[config.mk]
export PLATFORM = ihp-sg13g2
export DESIGN_NAME = iss_issue_arbiter
export DESIGN_NICKNAME = d
export VERILOG_FILES = /design/src/rtl/iss_issue_arbiter.sv
export SDC_FILE = /design/constraint.sdc
export NUM_CORES = 1
export LEC_CHECK = 0
export BUFFER_PORTS_ARGS = -buffer_cell sg13g2_buf_2
export CORE_AREA = 20 20 194 215
export CTS_CLUSTER_SIZE = 8
export DETAILED_ROUTE_END_ITERATION = 10
export DIE_AREA = 0 0 214 235
export PLACE_DENSITY = 0.72
export SYNTH_ARGS = -nofsm -noshare
export SYNTH_HDL_FRONTEND = slang
export SYNTH_SLANG_ARGS = --single-unit
[constraint.sdc]
create_clock -name CLK -period 1.1 [get_ports CLK]
set_input_delay 0.165 -clock CLK [delete_from_list [all_inputs] [get_ports CLK]]
set_output_delay 0.165 -clock CLK [all_outputs]
set_load 0.01 [all_outputs]
[src/rtl/iss_issue_arbiter.sv]
// Weighted round-robin arbiter sharing the execute issue port between IQ and LSQ,
// feeding a one-deep issue register with a valid/ready handshake to EXE.
module iss_issue_arbiter #(
  parameter int unsigned DATA_WIDTH = 137,
  parameter int unsigned IQ_WEIGHT  = 2,
  parameter int unsigned CNT_BITS   = 2
) (
  input  logic                  CLK,
  input  logic                  RESET,
  input  logic                  FREEZE,
  input  logic                  FLUSH_IN,
  input  logic                  IQ_req_IN,
  input  logic [DATA_WIDTH-1:0] IQ_data_IN,
  input  logic                  LSQ_req_IN,
  input  logic [DATA_WIDTH-1:0] LSQ_data_IN,
  input  logic                  EXE_ready_IN,
  output logic                  IQ_grant_OUT,
  output logic                  LSQ_grant_OUT,
  output logic                  ISS_valid_OUT,
  output logic [DATA_WIDTH-1:0] ISS_data_OUT,
  output logic                  IQSelected_OUT
);

  typedef enum logic [0:0] {PrefIq, PrefLsq} pref_e;

  // Last contested IQ win before the preference hands over to LSQ.
  localparam logic [CNT_BITS-1:0] LastIqWin = CNT_BITS'(IQ_WEIGHT - 1);

  pref_e                 pref;
  logic [CNT_BITS-1:0]   winCnt;
  logic                  issValid;
  logic [DATA_WIDTH-1:0] issData;
  logic                  iqSel;

  logic slotFree;
  logic gntEn;
  logic contested;
  logic iqGrant;
  logic lsqGrant;

  always_comb begin
    slotFree  = !issValid || EXE_ready_IN;
    gntEn     = slotFree && !FREEZE && !FLUSH_IN && RESET;
    contested = gntEn && IQ_req_IN && LSQ_req_IN;
    iqGrant   = gntEn && IQ_req_IN && (!LSQ_req_IN || (pref == PrefIq));
    lsqGrant  = gntEn && LSQ_req_IN && (!IQ_req_IN || (pref == PrefLsq));
  end

  always_ff @(posedge CLK or negedge RESET) begin
    if (!RESET) begin
      issValid <= 1'b0;
      issData  <= '0;
      iqSel    <= 1'b0;
      pref     <= PrefIq;
      winCnt   <= '0;
    end else if (FLUSH_IN) begin
      issValid <= 1'b0;
    end else if (!FREEZE) begin
      if (iqGrant || lsqGrant) begin
        issValid <= 1'b1;
        issData  <= iqGrant ? IQ_data_IN : LSQ_data_IN;
        iqSel    <= iqGrant;
      end else if (slotFree) begin
        issValid <= 1'b0;
      end

      // Only contested grants move the weighting state.
      if (contested) begin
        if (pref == PrefIq) begin
          if (winCnt == LastIqWin) begin
            pref   <= PrefLsq;
            winCnt <= '0;
          end else begin
            winCnt <= winCnt + CNT_BITS'(1);
          end
        end else begin
          pref   <= PrefIq;
          winCnt <= '0;
        end
      end
    end
  end

  always_comb begin
    IQ_grant_OUT   = iqGrant;
    LSQ_grant_OUT  = lsqGrant;
    ISS_valid_OUT  = issValid;
    ISS_data_OUT   = issData;
    IQSelected_OUT = iqSel;
  end

endmodule

* Word-level counts from Yosys, hierarchy flattened
Cells that the tools add are included.
Word-level totals: register bits after elaboration 142, bits of input ports 281
Operators by class: add/subtract/negate cells 1, equal/unequal tests 2, muxes and demuxes 9, bitwise operators 3, reductions and logical operators 21
Operators with widths (number):
- 137-bit 2-to-1 mux | 1
- 1-bit logical AND | 8
- 1-bit 2-to-1 mux | 6
- 3-bit AND reduction | 2
- 1-bit zero test | 5
- 1-bit logical OR | 4
- 2-bit 2-to-1 mux | 2
- 1-bit inverter | 3
- 3-bit nonzero test | 1
- 2-bit by 1-bit adder with 2-bit output (second input constant) | 1
- 2-bit by 1-bit == test with 1-bit output (second input constant) | 1
- 2-bit by 1-bit != test with 1-bit output (second input constant) | 1
- 2-bit AND reduction | 1

* Depth between registers and ports, before layout
Gate-level depths: netlist of run 1.
depth after elaboration 11, depth in mapped cells 8, depth with buffers taken out 4

* Worst setup path after synthesis of run 1
Ideal clock, no wire load.
path kind register to register, start register pref, end register issData[79] (netlist: ISS_data_OUT[79]), setup time 0.127 ns, arrival time 0.817 ns, required time 0.973 ns, slack 0.157 ns, cell stages (with the launch flop) 7, cells stage by stage dfrbpq_1 buf_8 a21oi_2 buf_8 buf_4 mux2_1 o21ai_1
On the way: word-level cells in the longest chain between the ends 5, elaborated cells between the ends (all ways) 8, those cells by class mux (1); bitwise (1); reduce/logical (6)
Ends and longest elaborated chain:
- start: declaration | RTL line 29 | pref_e pref;
- start signal: assignment | RTL line 54 | pref <= PrefIq;
- start signal: assignment | RTL line 71 | pref <= PrefLsq;
- start signal: assignment | RTL line 77 | pref <= PrefIq;
- 1-bit inverter
- 1-bit logical OR | RTL line 45 | iqGrant = gntEn && IQ_req_IN && (!LSQ_req_IN || (pref == PrefIq));
- 1-bit logical AND | RTL line 45
- 1-bit logical OR | RTL line 59 | if (iqGrant || lsqGrant) begin
- 3-bit AND reduction (no line)
- end signal: assignment | RTL line 61 | issData <= iqGrant ? IQ_data_IN : LSQ_data_IN;
- end: declaration | RTL line 32 | logic [DATA_WIDTH-1:0] issData;
Parallel ways exist; a longest one is shown, timed or not. A chain may end at the register's enable or synchronous reset.

* Worst setup path after layout of run 1
start register issValid (netlist: ISS_valid_OUT), end output IQ_grant_OUT
On the way: word-level cells in the longest chain between the ends 7
Ends and longest elaborated chain:
- start: declaration | RTL line 31 | logic issValid;
- start signal: assignment | RTL line 51 | issValid <= 1'b0;
- start signal: assignment | RTL line 57 | issValid <= 1'b0;
- start signal: assignment | RTL line 60 | issValid <= 1'b1;
- 1-bit zero test | RTL line 42 | slotFree = !issValid || EXE_ready_IN;
- 1-bit logical OR | RTL line 42
- 1-bit logical AND (3 in series) | RTL line 43 | gntEn = slotFree && !FREEZE && !FLUSH_IN && RESET;
- 1-bit logical AND (2 in series) | RTL line 45
- end: declaration | RTL line 17 | output logic IQ_grant_OUT,
Every way passes these cells.

==> results.yml, run 1 <==
synth:
  synth.top_cells.by_count: "nand2_1, inv_1, dfrbpq_1"
  synthFlopType: "dfrbpq_1"
  yosysTopAreaCell: "dfrbpq_1"
  synth_cell_type_count: 22
  yosys_register_bits: 142
  syn_nets: 1200
  syn_inst: 919
  synth_top_area_share_pct: 47.0
  synth-seq-area-share_pct: 47.0
  syn_avg_cell_area_um2: 16.1
  yosysMostFrequentCell: "nand2_1"
  synth_area_leaders: "dfrbpq_1, mux2_1, nand2_1"
  yosys_warnings: 1
  mappedNetlistArea_um2: 14800
layout:
  nets: 1787
  final_core_util_pct: 69.0
  fillCellCount: 1519
  diodes: 0
  fin_area_um2: 22700
  drive_gt1_share_pct: 45.1
  instances_no_fill: 1518
  syn2layout_area_growth_pct: 53.3
setup_path:
  cpPeakStageDelay_ps: 190
  cp_max_fo: 2
  crit_path_frequent_cell: "buf_8"
  crit_type: "flip-flop to output port"
  ff2ff_setup_slack_ps: -140
  worstPathArrival_ps: 1100
  crit_path_cell_trace: "nand2b_1, nand3_1, buf_8, buf_8, nor2b_1, buf_2"
  critPathLaunchType: "flip-flop"
  worstPathRequired_ps: 940
  crit_slowest_cell: "dfrbpq_2"
  cp-end-kind: "output port"
  crit_family: "buffers and inverters"
  crit_buf_inv: 3
cts:
  cts_root_buffer: "buf_8"
  clk_latency_ps: 370
  clockBufferDepth: 3
  htree_levels: 5
  path_clk_slew_ps: 30
  cts_sinks: 142
  cts_tree: "done"
  cts_buffers: 49
drt:
  drtPass1Iterations: 4
  ant_nets: 0
  route.detailed.drc: 0
  wl_per_cell_um: 28.4
  drtIter0Drc: 413
  vias: 8013
  wl_um: 43200
  viasPerCell: 5.28
sta:
  setup_viol: 137
  slew_violations: 0
  fin_ws_ps: -168
  slew_headroom_pct: 90.3
  hold-worst-slack_ps: 54.0
  max_freq_mhz: 789
  rsz0062_at_grt: "yes"
  finalCriticalPeriod_ps: 1270
  skew_ps: 5.66
  min_period_over_period_pct: 115
  hold_viol: 0
  drv_fanout: 1
  worstMarginPinSlew_ps: 243
pwr:
  p_leak_nw: 865
  irDropWorstVdd_mv: 17.0
  cellPowerDensity_nw_per_um2: 815
job:
  maxCapViolations: 0
floorplan:
  nWellTaps: 0
  ios: 422
  design.core.area_um2: 32800
  chipHeight_um: 235
  initial_core_util_pct: 45.0
  die_area_um2: 50300
  rows: 50
  die_w_um: 214
grt:
  grt_pass1_wl_um: 60200
  grt_max_degree: 17
  gr-usage-all-layers_pct: 10.6
  grt_pass1_vias: 8382
  overflow: 0
  antenna_found_initial: 0
placed_design:
  gp_congestion: 0.617
  dp_hpwl_um: 34400
  place_ws_ps: -46.2
  dpl.cell_count: 1428
  place_area_um2: 19200
  io_buffers: 421
status:
  failed_checks: "fanout limit, setup timing"
  status: "finished with violations"
worst_hold_path:
  worst_hold_path_type: "input pin to flip-flop"
## placed cells by master, fill, tap and decap left out
cell / instances
nand2b_1: 2
o21ai_1: 137
nand2_2: 104
dfrbpq_2: 1
nor2_2: 1
nand2_1: 170
inv_1: 157
nor2b_1: 1
a22oi_1: 1
mux2_1: 139
nor2b_2: 1
a221oi_1: 1
buf_1: 67
and3_1: 1
buf_8: 68
dfrbpq_1: 141
a21oi_1: 2
buf_2: 447
nor2_1: 3
nand4_1: 2
buf_4: 16
a21oi_2: 2
dlygate4sd3_1: 6
buf_16: 45
or2_1: 2
nand3_1: 1
## tightest hold or removal path: cells and delay by family
| kind | cells | cell delay (ps) |
|---|---|---|
| compound gates | 1 | 50 |
| buf+inv | 2 | 90 |
| mux | 1 | 90 |
## state kept, by name, summed over array words and instances (netlist names)
name / flops
ISS_valid_OUT: 1
ISS_data_OUT: 137
IQSelected_OUT: 1
pref: 1
winCnt: 2
## final cells by class
class,instances,area [µm²],area share [%]
clock buffer,49,1500,6.64
clock inverter,14,76.2,0.336
inverter,143,778,3.43
multi-input combinational,570,6340,28.0
sequential,142,6960,30.7
timing repair buffer,600,7010,30.9
## final timing paths
kind	end	cells after the start	start
worst max-delay path	IQ_grant_OUT	6	ISS_valid_OUT
worst min-delay path	ISS_data_OUT[122]	4	IQ_data_IN[122]
worst max register to register	ISS_data_OUT[52]	10	ISS_valid_OUT
worst min register to register	ISS_data_OUT[125]	2	ISS_data_OUT[125]
max in group asynchronous	ISS_data_OUT[61]	4	RESET
min in group asynchronous	ISS_valid_OUT	3	RESET
## cells by family (layout without fill, tap and decap cells)
kind of cell / after synthesis / in the layout / share of synthesized area, %
simple gates: 288 / 288 / 14.4
buf+inv: 207 / 806 / 12.7
compound gates: 143 / 143 / 8.86
flops: 142 / 142 / 47.0
mux: 139 / 139 / 17.1
## through the flow
| stage | TNS, ps | power (mW) |
|---|---|---|
| detailed placement | -435 | 11.9 |
| global placement | -51.6 | 11.8 |
| floorplan | 0 | 10.2 |
| finish | -12130 | 18.5 |
| global route | -19470 | 19.2 |
| CTS | -1880 | 18.2 |
## report_power, final
group	total [mW]	internal (mW)	switching (mW)
Sequential	8.75	8.32	0.425
Combinational	3.53	1.87	1.66
Clock	6.21	4.34	1.87
Total	18.5	14.5	3.95
## routing by layer
layer   vias to the layer above  wire (µm)  global-route usage, %
Metal1                     4204          -                      -
Metal2                     3684      22800                   25.4
Metal3                      125      19500                   17.9
Metal4                        0        886                      0
Metal5                        -          0                      0
## timing repair
action	in CTS	in global routing
hold buffers	1	5
hold endpoints to repair	1	5
pin swaps	2	13
setup buffers	12	15
resized for setup	7	204
endpoints found under the setup margin	2	140
Power figures use the tool's default switching activity.
==> run 2: changes to the inputs <==
--- a/config.mk
+++ b/config.mk
@@ -6,11 +6,12 @@
 export NUM_CORES = 1
 export LEC_CHECK = 0
 export BUFFER_PORTS_ARGS = -buffer_cell sg13g2_buf_2
-export CORE_AREA = 20 20 194 215
+export CORE_AREA = 20 20 184 227
 export CTS_CLUSTER_SIZE = 8
 export DETAILED_ROUTE_END_ITERATION = 10
-export DIE_AREA = 0 0 214 235
-export PLACE_DENSITY = 0.72
+export DIE_AREA = 0 0 204 247
+export PLACE_DENSITY_LB_ADDON = 0.12
+export SKIP_CTS_REPAIR_TIMING = 1
 export SYNTH_ARGS = -nofsm -noshare
 export SYNTH_HDL_FRONTEND = slang
 export SYNTH_SLANG_ARGS = --single-unit
==> run 2 against run 1 <==
Net effect:
- via count down 3.8%
- worst setup slack better by 40 ps
- non-clock buffer count down 24
- core utilization down 5.9 points
- design area down 7.0%
- critical path depth down 1
- critical endpoint unchanged
- register-to-register slack better by 180 ps
- the run still ends with fanout limit, setup timing unresolved
- global-route usage down 0.29 points
- wire length down 6.9%
- count of clock-buffer cells in the layout unchanged
==> results.yml, run 2 (synthesis results as in run 1) <==
drt:
  drtPass1Iterations: 4
  vias: 7706
  drtIter0Drc: 301
  wl_metal2_um: 20100
  wl_um: 40200
  wl_metal4_um: 705
  ant_nets: 0
  viasPerCell: 5.16
  wl_per_cell_um: 26.9
  route.detailed.drc: 0
  wl_metal3_um: 19300
sta:
  drv_fanout: 1
  finalCriticalPeriod_ps: 1230
  hold_viol: 0
  setup_viol: 2
  max_freq_mhz: 814
  setup-tns-final_ps: -201
  slew_violations: 0
  fin_ws_ps: -128
  rsz0062_at_grt: "yes"
  worstMarginPinSlew_ps: 226
  slew_headroom_pct: 91.0
  skew_ps: 6.59
  min_period_over_period_pct: 112
layout:
  syn2layout_area_growth_pct: 42.5
  fillCellCount: 1770
  diodes: 0
  nets: 1763
  multi_input_area_um2: 5960
  ff_latch_area_um2: 6960
  mostFrequentLayoutCells: "buf_2, nand2_1, inv_1, dfrbpq_1, mux2_1"
  largest_register_ffs: 137
  drive_gt1_share_pct: 37.3
  instances_no_fill: 1494
  fin_area_um2: 21100
  mostFrequentLayoutCell: "buf_2"
job:
  maxCapViolations: 0
placed_design:
  place_area_um2: 19200
  gp_congestion: 0.607
  dpl.cell_count: 1422
  place_ws_ps: -101
  dp_hpwl_um: 33700
  io_buffers: 421
setup_path:
  ff2ff_setup_slack_ps: 40
  r2r_start: "pref"
  cp-end-kind: "output port"
  crit_slowest_cell: "dfrbpq_2"
  crit_type: "flip-flop to output port"
  critPathLaunchType: "flip-flop"
  reg2reg_to: "ISS_data_OUT[20]"
  cpPeakStageDelay_ps: 180
  crit_path_cell_trace: "a21oi_2, buf_8, buf_4, nor2b_2, buf_2"
  worstPathArrival_ps: 1060
  worstPathRequired_ps: 940
  reg2regPathDepth: 6
  endpoint: "IQ_grant_OUT"
  cp_max_fo: 8
  critPathLaunch: "pref"
floorplan:
  rows: 54
  chipHeight_um: 247
  die_w_um: 204
  die_area_um2: 50400
  ios: 422
  nWellTaps: 0
  initial_core_util_pct: 44.3
  design.core.area_um2: 33400
pwr:
  p_leak_nw: 939
  power_mw: 18.1
  cellPowerDensity_nw_per_um2: 859
  irDropWorstVdd_mv: 14.8
cts:
  cts_root_buffer: "buf_8"
  clk_latency_ps: 370
  htree_levels: 5
  cts_tree: "done"
  clockBufferDepth: 3
  path_clk_slew_ps: 30
  cts_buffers: 49
  cts_sinks: 142
status:
  status: "finished with violations"
  failed_checks: "fanout limit, setup timing"
worst_hold_path:
  worst_hold_path_type: "input pin to flip-flop"
grt:
  grt_max_degree: 17
  grt_pass1_vias: 8384
  gr-usage-all-layers_pct: 10.4
  use_metal4_pct: 0.166
  grt_pass1_wl_um: 59100
  grt-busiest-layer: "Metal2"
  use_metal2_pct: 24.3
  antenna_found_initial: 0
  use_metal3_pct: 17.7
  overflow: 0
-- run 2: power breakdown --
part,internal [mW],switching [mW],total [mW]
clock network,4.34,1.88,6.22
registers,8.32,0.327,8.65
logic,1.69,1.55,3.24
-- run 2: worst min-delay path by stage --
stage,startpoint,to,slack [ps],cells after the start
finish,IQ_data_IN[114],ISS_data_OUT[114],50,4
global route,IQ_data_IN[7],ISS_data_OUT[7],40,4
CTS,FLUSH_IN,ISS_valid_OUT,-80,2
detailed placement,winCnt[1],winCnt[1],270,2
global placement,winCnt[1],winCnt[1],260,2
floorplan,FLUSH_IN,ISS_valid_OUT,220,1
-- run 2: critical path, delay by kind of cell (launching register included) --
family | cells | cell delay (ps)
buf+inv | 3 | 310
simple gates | 1 | 110
flops | 1 | 180
compound gates | 1 | 90
-- run 2: layout make-up --
| type | count | area share (%) |
|---|---|---|
| Clock buffer | 49 | 7.14 |
| Clock inverter | 14 | 0.362 |
| Inverter | 143 | 3.69 |
| Multi-Input combinational cell | 570 | 28.3 |
| Sequential cell | 142 | 33.0 |
| Timing Repair Buffer | 576 | 27.5 |
-- run 2: per-stage QoR --
stage	hold WS [ps]	utilization, %
after global placement	261	57.6
final	52.0	63.1
after global routing	35.1	63.1
after CTS	-81.5	62.3
after floorplan	221	-
after detailed placement	268	57.6
-- run 2: routing by layer --
metal   up-vias  part of all wire, %
Metal4        2                  1.8
Metal1     4154                    -
Metal5        -                0.015
Metal3       61                   48
Metal2     3489                   50
==> run 3: changes to the inputs <==
==> constraint.sdc (replaced) <==
create_clock -name CLK -period 1.1 [get_ports CLK]
set_input_delay 0.275 -clock CLK [delete_from_list [all_inputs] [get_ports CLK]]
set_output_delay 0.275 -clock CLK [all_outputs]
set_load 0.01 [all_outputs]
==> run 3 against run 2 <==
Net effect:
- the run still ends with fanout limit, setup timing unresolved
- clock power barely moved
- worst hold slack improved by 50 ps
- flip-flop and latch count did not move
- critical path depth rose by 1
- design area rose by 1.1%
- via count fell by 0.52%
- count of clock-buffer cells in the layout did not move
- clock skew fell by 1.0 ps
- critical path type unchanged
- total power rose by 0.51%
==> results.yml, run 3 (synthesis results as in run 1) <==
cts:
  cts_buffers: 49
  cts_root_buffer: "buf_8"
  cts_tree: "done"
  path_clk_slew_ps: 20
  clockBufferDepth: 3
  cts_sinks: 142
  htree_levels: 5
  clk_latency_ps: 360
drt:
  wl_metal3_um: 19100
  wl_metal2_um: 20800
  ant_nets: 0
  drtIter0Drc: 323
  maxUsedRoutingLayer: "Metal5"
  wl_per_cell_um: 26.8
  viasPerCell: 5.06
  vias: 7666
  drtPass1Iterations: 4
  wl_metal4_um: 703
  route.detailed.drc: 0
  wl_um: 40700
worst_hold_path:
  worst_hold_path_type: "input pin to flip-flop"
  min_from: "FLUSH_IN"
sta:
  skew_ps: 5.55
  max_freq_mhz: 786
  hold_viol: 0
  rsz0062_at_grt: "yes"
  slew_headroom_pct: 90.4
  worstMarginPinSlew_ps: 241
  setup_viol: 10
  drv_fanout: 1
  fin_ws_ps: -172
  min_period_over_period_pct: 116
  hold-worst-slack_ps: 102
  finalCriticalPeriod_ps: 1270
  slew_violations: 0
setup_path:
  r2r_start: "ISS_valid_OUT"
  cpPeakStageDelay_ps: 170
  critPathLaunch: "ISS_valid_OUT"
  worstPathRequired_ps: 820
  cp_max_fo: 4
  critPathLaunchType: "flip-flop"
  crit_buf_inv: 3
  crit_slowest_cell: "dfrbpq_1"
  cp-end-kind: "output port"
  crit_type: "flip-flop to output port"
  worstPathArrival_ps: 1000
  crit_family: "buffers and inverters"
  crit_path_cell_trace: "nand2b_1, buf_1, nand3_1, buf_4, nor2b_2, buf_2"
grt:
  grt_pass1_vias: 8301
  antenna_found_initial: 0
  overflow: 0
  grt_pass1_wl_um: 59300
  grt_max_degree: 17
  gr-usage-all-layers_pct: 10.4
job:
  maxCapViolations: 0
placed_design:
  gp_congestion: 0.607
  dp_hpwl_um: 34100
  io_buffers: 421
  place_area_um2: 19500
  dpl.cell_count: 1445
floorplan:
  chipHeight_um: 247
  ios: 422
  initial_core_util_pct: 44.3
  nWellTaps: 0
  die_w_um: 204
  die_area_um2: 50400
  rows: 54
  design.core.area_um2: 33400
layout:
  drive_gt1_share_pct: 37.0
  instances_no_fill: 1515
  mostFrequentLayoutCell: "buf_2"
  largest_register_ffs: 137
  mostFrequentLayoutCells: "buf_2, nand2_1, inv_1, dfrbpq_1, mux2_1"
  syn2layout_area_growth_pct: 44.0
  nets: 1784
  diodes: 0
  fin_area_um2: 21300
pwr:
  irDropWorstVdd_mv: 8.64
  p_leak_nw: 937
  power_mw: 18.2
  cellPowerDensity_nw_per_um2: 855
status:
  status: "finished with violations"
  failed_checks: "fanout limit, setup timing"
-- run 3: changes by cell type in the layout (fill, tap and decap cells not counted) --
cell	before	now
buf_1	72	91
buf_2	448	446
buf_4	21	28
buf_8	63	58
buf_16	20	23
dlygate4sd3_1	1	0
-- run 3: area by class of cell --
class                      count  area (µm²)
fill                        1728       12100
sequential                   142        6960
timing repair buffer         597        6020
multi-input combinational    570        5960
clock buffer                  49        1500
inverter                     143         778
clock inverter                14        76.2
-- run 3: final timing paths --
kind / to / slack, ps / cells after the start
worst max-delay path: IQ_grant_OUT / -170 / 6
worst min-delay path: ISS_valid_OUT / 100 / 3
worst max register to register: ISS_data_OUT[30] / -20 / 8
worst min register to register: winCnt[1] / 270 / 2
max in group asynchronous: ISS_data_OUT[109] / 310 / 5
min in group asynchronous: ISS_data_OUT[62] / 370 / 3
-- run 3: routing by layer --
layer   track usage [%]  vias to the layer above
Metal3             17.6                       83
Metal2             24.7                     3382
Metal5                0                        -
Metal4           0.0872                        2
Metal1                -                     4199
-- run 3: per-stage QoR --
step                      setup slack, ps  utilization (%)  setup TNS [ps]
after floorplan                      13.9                -               0
after global placement               -170             58.3          -19840
after detailed placement             -337             58.4          -25500
after CTS                            -243             63.1           -1200
after global routing                 -243             63.8           -1330
final                                -172             63.8            -406
-- run 3: worst register-to-register path, stage by stage (launching register included) --
cell,delay (ps)
dfrbpq_1,180
nand2b_1,90
buf_1,80
nand3_1,50
buf_4,100
buf_1,150
buf_4,160
buf_4,120
o21ai_1,70
-- run 3: power breakdown --
group	total [mW]	internal, mW	switching (mW)
sequential	8.66	8.32	0.335
combinational	3.30	1.73	1.56
clock	6.25	4.34	1.91
